File: config.mk
export PLATFORM = ihp-sg13g2
export DESIGN_NAME = full_adder
export DESIGN_NICKNAME = d
export VERILOG_FILES = /design/src/rtl/full_adder_fa_cell.sv /design/src/rtl/full_adder.sv
export SDC_FILE = /design/constraint.sdc
export NUM_CORES = 1
export LEC_CHECK = 0
export BUFFER_PORTS_ARGS = -buffer_cell sg13g2_buf_2
export CORE_AREA = 18 18 81 84
export DETAILED_ROUTE_END_ITERATION = 10
export DIE_AREA = 0 0 99 102
export HOLD_SLACK_MARGIN = 0.15
export PLACE_DENSITY = 0.3
export SLEW_MARGIN = 10
export SYNTH_ARGS = -nofsm -noshare
export SYNTH_HDL_FRONTEND = slang
export SYNTH_SLANG_ARGS = --single-unit
export TNS_END_PERCENT = 30
File: constraint.sdc
create_clock -name clk -period 1.15 [get_ports clk]
set_input_delay 0.1725 -clock clk [delete_from_list [all_inputs] [get_ports clk]]
set_output_delay 0.1725 -clock clk [all_outputs]
set_load 0.02 [all_outputs]
File: src/rtl/full_adder_fa_cell.sv
// One-bit combinational full adder; the top module chains these into a
// ripple-carry adder.
module fa_cell (
  input  logic a,
  input  logic b,
  input  logic cin,
  output logic s,
  output logic cout
);

  assign s    = a ^ b ^ cin;
  assign cout = (a & b) | (a & cin) | (b & cin);

endmodule

File: src/rtl/full_adder.sv
// WIDTH-bit ripple-carry adder built from fa_cell stages, with registered
// sum, carry-out, signed overflow and a valid qualifier (1-cycle latency).
module full_adder #(
  parameter int WIDTH = 1
) (
  input  logic             clk,
  input  logic             rst,
  input  logic [WIDTH-1:0] a,
  input  logic [WIDTH-1:0] b,
  input  logic             c,
  input  logic             in_valid,
  output logic [WIDTH-1:0] sum,
  output logic             carry,
  output logic             overflow,
  output logic             out_valid
);

  logic [WIDTH-1:0] w_sum;
  logic             w_carryOut;
  logic             w_carryIntoMsb;
  logic             w_overflow;

  logic [WIDTH-1:0] r_sum;
  logic             r_carry;
  logic             r_overflow;
  logic             r_outValid;

  // Each stage owns its own carry nets so the chain has no vector self-dependency.
  for (genvar i = 0; i < WIDTH; i++) begin : g_stage
    logic w_cin;
    logic w_cout;

    if (i == 0) begin : g_first
      assign w_cin = c;
    end else begin : g_next
      assign w_cin = g_stage[i-1].w_cout;
    end

    fa_cell u_cell (
      .a    (a[i]),
      .b    (b[i]),
      .cin  (w_cin),
      .s    (w_sum[i]),
      .cout (w_cout)
    );
  end

  assign w_carryOut     = g_stage[WIDTH-1].w_cout;
  assign w_carryIntoMsb = g_stage[WIDTH-1].w_cin;
  assign w_overflow     = w_carryOut ^ w_carryIntoMsb;

  // Results only load on valid cycles; idle cycles hold the last result.
  always_ff @(posedge clk) begin
    if (rst) begin
      r_sum      <= '0;
      r_carry    <= 1'b0;
      r_overflow <= 1'b0;
      r_outValid <= 1'b0;
    end else if (in_valid) begin
      r_sum      <= w_sum;
      r_carry    <= w_carryOut;
      r_overflow <= w_overflow;
      r_outValid <= 1'b1;
    end else begin
      r_outValid <= 1'b0;
    end
  end

  assign sum       = r_sum;
  assign carry     = r_carry;
  assign overflow  = r_overflow;
  assign out_valid = r_outValid;

endmodule

* After elaboration in Yosys (flattened, before gate mapping)
Index checks and enable logic that the tools add are counted.
Storage, ports and cells: flip-flop bits (word level) 4, input port bits 6, output and inout bits 4
Cells by class: mux-type cells 1, bitwise logic cells 8
Operators with widths (number):
- $and A1 B1 Y1 | 3
- $xor A1 B1 Y1 | 3
- $or A1 B1 Y1 | 2
- $mux W1 | 1

* Depth between registers and ports, before layout
Gate-level depths: netlist of run 1.
word-level depth 4, gate-level depth with buffers 3, mapped depth without buffers 3

* Hierarchy
A second synthesis of run 1 with hierarchy kept.
Second synthesis, totals: cells, all modules 21, area, all modules 353.8 µm²
Modules (own cells, without submodules):
- full_adder | times used 1, cells each 16, area each 301.2 µm², seq. area each 196.0 µm²
- fa_cell | times used 1, cells each 5, area each 52.6 µm², seq. area each 0.0 µm²

* Worst setup path after synthesis of run 1
OpenSTA, ideal clock, no wires.
path kind in2reg, start point input port c, end point register r_sum, in the netlist sum, setup time 0.120 ns, data arrival time 0.446 ns, path slack 0.583 ns, stages 3, cells stage by stage xnor2_1 or4_1 nand3_1
On the way: word-level cells in the longest chain between the ends 1
RTL lines:
- from (decl) | RTL line full_adder.sv:10 | input logic c,
- $xor A1 B1 Y1 | RTL line full_adder_fa_cell.sv:11 | assign s = a ^ b ^ cin;
- to (signal assigned) | RTL line full_adder.sv:60 | r_sum <= w_sum;
- to (decl) | RTL line full_adder.sv:23 | logic [WIDTH-1:0] r_sum;
No other way between the ends. A chain may end at the register's enable or synchronous reset.

* Worst setup path after layout of run 1
start point register r_overflow, in the netlist overflow, end point output port overflow
RTL lines:
- from (decl) | RTL line full_adder.sv:25 | logic r_overflow;
- from (signal assigned) | RTL line full_adder.sv:62 | r_overflow <= w_overflow;
- to (decl) | RTL line full_adder.sv:14 | output logic overflow,
No word-level cell between the ends.

==> results.json, run 1 <==
{
  "grt_usage": 0.0130,
  "num_rows": 17,
  "drt-total-wl_microns": 803,
  "synth_seq_area_share": 0.540,
  "cts_resized": 0,
  "crit_path_max_fanout": 2,
  "cts-htree-levels": 1,
  "cts-root-buf": "buf_2",
  "vias": 174,
  "reg2reg_slack_ns": 0.71,
  "die_w_microns": 99,
  "dpl_cell_area_sq_um": 466,
  "setup_violations": 0,
  "core_sq_um": 4010,
  "area_growth_syn_to_layout_pct": 36.0,
  "cts_buffer_depth": 2,
  "yosysTopAreaCell": "dfrbpq_1",
  "cp-start-kind": "register",
  "netlist_top_cells_count": "dfrbpq_1 (4), a21oi_1 (3), o21ai_1 (3)",
  "io_pins": 10,
  "p_sw_frac": 0.180,
  "postCtsSetupRepairBufs": 0,
  "tap_cells": 0,
  "grt_max_degree": 7,
  "reg2reg_from": "overflow$_SDFFE_PP0P_",
  "finalClockSkew_ns": 0,
  "cts_buffers": 3,
  "drive_gt1_frac": 0.351,
  "power.switching_mw": 0.0580,
  "synth_top_flop_cell": "dfrbpq_1",
  "reg2regPathDepth": 2,
  "hold_path_startpoint": "rst",
  "diodes": 0,
  "min_period_ns": 0.593,
  "yosysUniqueCellTypes": 13,
  "power.density_nw_per_um2": 655,
  "ys_seq_elements": 4,
  "synth_top_area_frac": 0.540,
  "cp_slowest_stage_delay_ns": 0.19,
  "p_comb_frac": 0.114,
  "slew_headroom": 0.962,
  "tns_ns": 0,
  "seqPwrFrac": 0.623,
  "timing.max_cap.violations": 0,
  "path_cells": "buf_2",
  "grt_pass1_vias": 189,
  "max_freq_mhz": 1690,
  "ant_nets": 0,
  "numPortBuffers": 9,
  "grt_pass1_wl_microns": 1210,
  "dr.pass1.iters": 2,
  "clkPwrFrac": 0.263,
  "fillers": 315,
  "path_class": "reg2out",
  "holdPathEnd": "out_valid$_SDFF_PP0_",
  "hold_path_class": "in2reg",
  "synth_area_per_cell_sq_um": 16.5,
  "period_share": 0.516,
  "worst_slew_pin_slew_ns": 0.0942,
  "worst_path_max_delay_cell": "dfrbpq_1",
  "finalMaxSlewViolations": 0,
  "synth.most_common_cell": "dfrbpq_1",
  "final_nets": 45,
  "synth_area_leaders": "dfrbpq_1 (54%), a21oi_1 (7.5%), o21ai_1 (7.5%), nand3_1 (5.0%), nor2_1 (4.0%)",
  "drv_fanout": 0,
  "yosysWarnings": 1,
  "cp-end-kind": "primary output",
  "cts-hold-fix-buffers": 0,
  "syn_inst": 22,
  "path_buf_inv": 1,
  "whs_ns": 0.161,
  "ir_drop_mv": 1.07,
  "leakage_nw": 218,
  "intPower_mw": 0.265,
  "min_delay_path_depth": 2,
  "cp.required_ns": 0.98,
  "clk_pin_slew_worst_paths_ns": 0.03,
  "cts_tree": "done",
  "rsz0062_at_grt": "no",
  "critPathTopFamily": "flip-flops",
  "antenna_found_initial": 0,
  "final_util": 0.123,
  "timing.final.hold_violations": 0,
  "routabilityCongestion": 0.455,
  "drt-initial-drc-count": 2,
  "power_mw": 0.323,
  "status": "finished clean",
  "wire_per_inst_microns": 21.7,
  "clock_latency_ns": 0.13,
  "dieArea_sq_um": 10100,
  "via_per_inst": 4.70,
  "stdcell_area_sq_um": 494,
  "die_h_microns": 102,
  "rr_endpoint": "overflow$_SDFFE_PP0P_",
  "start_util": 0.0905,
  "crit_arrival_ns": 0.42,
  "remaining_drc_errors": 0,
  "syn_area_sq_um": 363,
  "grt-ovfl-total": 0,
  "cts.sinks": 4
}
## flip-flops by register name (all words and copies together) (netlist names)
name / cells
carry: 1
out_valid: 1
overflow: 1
sum: 1
## layout by cell type (no fill, tap or decap)
master,n
buf_2,12
dfrbpq_1,4
tiehi,4
o21ai_1,3
a21oi_1,3
nand3_1,2
nor2_1,2
inv_2,1
xnor2_1,1
or4_1,1
inv_1,1
nand4_1,1
nor2b_1,1
a22oi_1,1
## routing by layer
metal | GRT usage | routed length [microns] | up-vias
Metal1 | - | - | 108
Metal2 | 0.0273 | 431 | 66
Metal3 | 0.0249 | 372 | 0
Metal4 | 0 | 0 | 0
Metal5 | 0 | 0 | -
## cell type report
class	count	area, sq um	share of cell area
Clock buffer	3	27.2	0.0551
Timing Repair Buffer	9	81.6	0.165
Inverter	2	12.7	0.0257
Sequential cell	4	196	0.397
Multi-Input combinational cell	15	147	0.298
Tie cell	4	29.0	0.0588
## logic make-up after synthesis
family,synth area share
other,0.0200
AO/OA/AOI/OAI,0.180
AND/OR/NAND/NOR,0.185
flip-flops,0.540
buffers and inverters,0.0350
XOR/XNOR,0.0400
## through the flow
| stage | std cells | worst slack, ns |
|---|---|---|
| 5_1_grt | 37 | 0.516 |
| 3_3_place_gp | 34 | 0.465 |
| 6_report | 37 | 0.557 |
| 4_1_cts | 37 | 0.539 |
| 3_5_place_dp | 34 | 0.472 |
| 2_1_floorplan | 25 | 0.583 |
## worst max path at each step
stage / depth (start not counted) / endpoint / startpoint / slack, ns
detailed placement: 4 / sum$_SDFFE_PP0P_ / a / 0.47
CTS: 1 / overflow / overflow$_SDFFE_PP0P_ / 0.54
floorplan: 3 / sum$_SDFFE_PP0P_ / c / 0.58
global route: 1 / overflow / overflow$_SDFFE_PP0P_ / 0.52
finish: 1 / overflow / overflow$_SDFFE_PP0P_ / 0.56
global placement: 4 / sum$_SDFFE_PP0P_ / a / 0.46
## power groups by stage
stage | sequential [mW] | clock, mW | combinational, mW
3_5_place_dp | 0.203 | 0 | 0.0376
4_1_cts | 0.201 | 0.0891 | 0.0379
3_3_place_gp | 0.203 | 0 | 0.0379
5_1_grt | 0.202 | 0.0994 | 0.0422
6_report | 0.201 | 0.0849 | 0.0369
2_1_floorplan | 0.208 | 0 | 0.0123
Note: power is estimated with default switching activity, not from simulation.
==> run 2: changes to the inputs <==
--- a/config.mk
+++ b/config.mk
@@ -5,6 +5,7 @@
 export SDC_FILE = /design/constraint.sdc
 export NUM_CORES = 1
 export LEC_CHECK = 0
+export ABC_AREA = 1
 export BUFFER_PORTS_ARGS = -buffer_cell sg13g2_buf_2
 export CORE_AREA = 18 18 81 84
 export DETAILED_ROUTE_END_ITERATION = 10
==> constraint.sdc (replaced) <==
create_clock -name clk -period 0.8 [get_ports clk]
set_input_delay 0.12 -clock clk [delete_from_list [all_inputs] [get_ports clk]]
set_output_delay 0.12 -clock clk [all_outputs]
set_load 0.02 [all_outputs]
==> run 2 against run 1 <==
Compared with the run above:
- die area stayed put
- count of clock-buffer cells in the layout stayed put
- worst setup slack worse by 0.47 ns
- critical endpoint is now sum$_SDFFE_PP0P_
- global-route usage barely moved
- non-clock buffer count rose by 1
- synthesized area up 11%
- critical path type is now in2reg
- first-iteration DRC count rose to 22 times the previous value
==> results.json, run 2 <==
{
  "status": "finished clean",
  "synth_top_area_frac": 0.484,
  "hold_path_class": "in2reg",
  "cts-root-buf": "buf_2",
  "syn_inst": 27,
  "cts_buffers": 3,
  "crit_arrival_ns": 0.73,
  "postCtsSetupRepairBufs": 0,
  "reg2regPathDepth": 2,
  "rr_endpoint": "sum$_SDFFE_PP0P_",
  "antenna_found_initial": 0,
  "via_per_inst": 5.02,
  "timing.final.hold_violations": 0,
  "yosysUniqueCellTypes": 14,
  "remaining_drc_errors": 0,
  "die_w_microns": 99,
  "finalMaxSlewViolations": 0,
  "grt_max_degree": 6,
  "hpwl_microns": 665,
  "path_class": "in2reg",
  "final_util": 0.138,
  "drive_gt1_frac": 0.395,
  "yosysWarnings": 1,
  "clock_latency_ns": 0.14,
  "numPortBuffers": 9,
  "cp-start-kind": "input pin",
  "cts.sinks": 4,
  "diodes": 0,
  "final_cell_mix": "buf_2 (12), nand2_1 (5), dfrbpq_1 (4), tiehi (4), inv_1 (3)",
  "grt_usage": 0.0135,
  "dr.pass1.iters": 2,
  "die_h_microns": 102,
  "num_rows": 17,
  "setup_violations": 0,
  "cts-htree-levels": 1,
  "synth_top_flop_cell": "dfrbpq_1",
  "vias": 216,
  "cp-end-kind": "register",
  "ir_drop_mv": 2.63,
  "synth_area_per_cell_sq_um": 15.0,
  "core_sq_um": 4010,
  "cp.required_ns": 0.82,
  "timing.max_cap.violations": 0,
  "drt-initial-drc-count": 44,
  "holdPathEnd": "out_valid$_SDFF_PP0_",
  "drv_fanout": 0,
  "netlist_top_cells_count": "nand2_1 (5), dfrbpq_1 (4), inv_1 (3)",
  "wl_metal3_microns": 496,
  "grt-ovfl-total": 0,
  "area_growth_syn_to_layout_pct": 36.3,
  "cts_tree": "done",
  "dieArea_sq_um": 10100,
  "final_nets": 51,
  "grt_pass1_vias": 238,
  "cts_resized": 0,
  "tns_ns": 0,
  "hold_path_startpoint": "in_valid",
  "cts_buffer_depth": 2,
  "wire_per_inst_microns": 18.6,
  "wl_metal2_microns": 294,
  "ant_nets": 0,
  "finalClockSkew_ns": 0,
  "slew_headroom": 0.958,
  "synth_area_leaders": "dfrbpq_1 (48%), nand2_1 (9.0%), a21oi_2 (7.2%), a21oi_1 (4.5%), nand2b_1 (4.5%)",
  "syn_area_sq_um": 405,
  "ys_seq_elements": 4,
  "start_util": 0.101,
  "mostFrequentLayoutCell": "buf_2",
  "routabilityCongestion": 0.479,
  "leakage_nw": 216,
  "synth_seq_area_share": 0.484,
  "period_share": 0.896,
  "tap_cells": 0,
  "reg2reg_from": "sum$_SDFFE_PP0P_",
  "clk_pin_slew_worst_paths_ns": 0.03,
  "rsz0062_at_grt": "no",
  "yosysTopAreaCell": "dfrbpq_1",
  "reg2reg_slack_ns": 0.35,
  "drt-total-wl_microns": 798,
  "io_pins": 10,
  "worst_slew_pin_slew_ns": 0.106,
  "min_period_ns": 0.717,
  "min_delay_path_depth": 3,
  "crit_path_max_fanout": 3,
  "synth.most_common_cell": "nand2_1",
  "dr_wl_metal4_microns": 7,
  "grt_pass1_wl_microns": 1300,
  "power.density_nw_per_um2": 867,
  "max_freq_mhz": 1400
}
## run 2: worst max-delay path by stage
stage | startpoint | to | slack (ns) | depth (start not counted)
global placement | a | sum$_SDFFE_PP0P_ | 0.18 | 6
finish | rst | sum$_SDFFE_PP0P_ | 0.08 | 5
global route | rst | carry$_SDFFE_PP0P_ | 0.02 | 5
floorplan | sum$_SDFFE_PP0P_ | sum$_SDFFE_PP0P_ | 0.32 | 2
CTS | rst | carry$_SDFFE_PP0P_ | 0.09 | 5
detailed placement | a | sum$_SDFFE_PP0P_ | 0.19 | 6
## run 2: area by class of cell
class | count | area, sq um
multi-input cells | 18 | 174
repair buffers | 10 | 98.0
fillers | 309 | 3460
tie cells | 4 | 29.0
clock buffers | 3 | 27.2
inverters | 4 | 27.2
flip-flops and latches | 4 | 196
## run 2: critical path, cell delays in order
cell	delay (ns)
dlygate4sd3_1	0.36
buf_2	0.09
inv_1	0.05
o21ai_1	0.06
a21oi_2	0.06
## run 2: report_power, final
part	total [mW]	internal [mW]	switching, mW
logic	0.0650	0.0288	0.0362
clock network	0.125	0.0731	0.0514
registers	0.288	0.285	0.00335
total	0.478	0.387	0.0910
## run 2: cells by family after synthesis
kind of cell / after synthesis / synth area share
XOR/XNOR: 1 / 0.0359
other: 1 / 0.0179
buffers and inverters: 4 / 0.0673
AO/OA/AOI/OAI: 6 / 0.161
flip-flops: 4 / 0.484
AND/OR/NAND/NOR: 11 / 0.233
## run 2: metal layers
layer	vias to the layer above	share of wire	GRT usage
Metal1	119	-	-
Metal3	4	0.62	0.0260
Metal5	-	0	0
Metal2	93	0.37	0.0277
Metal4	0	0.0088	0
## run 2: metrics by stage
stage	total power, mW	hold slack (ns)	cells	cell area [sq um]	setup slack, ns
after floorplan	0.323	0.173	30	426	0.321
after global placement	0.355	0.262	39	508	0.177
after detailed placement	0.353	0.261	39	508	0.189
after CTS	0.484	0.161	43	552	0.0860
after global routing	0.506	0.160	43	552	0.0237
final	0.478	0.162	43	552	0.0834
## run 2: timing repair
| item | in CTS | in global routing |
|---|---|---|
| hold endpoints to repair | 2 | 0 |
| setup endpoints to repair | 0 | 0 |
| hold buffers | 1 | 0 |
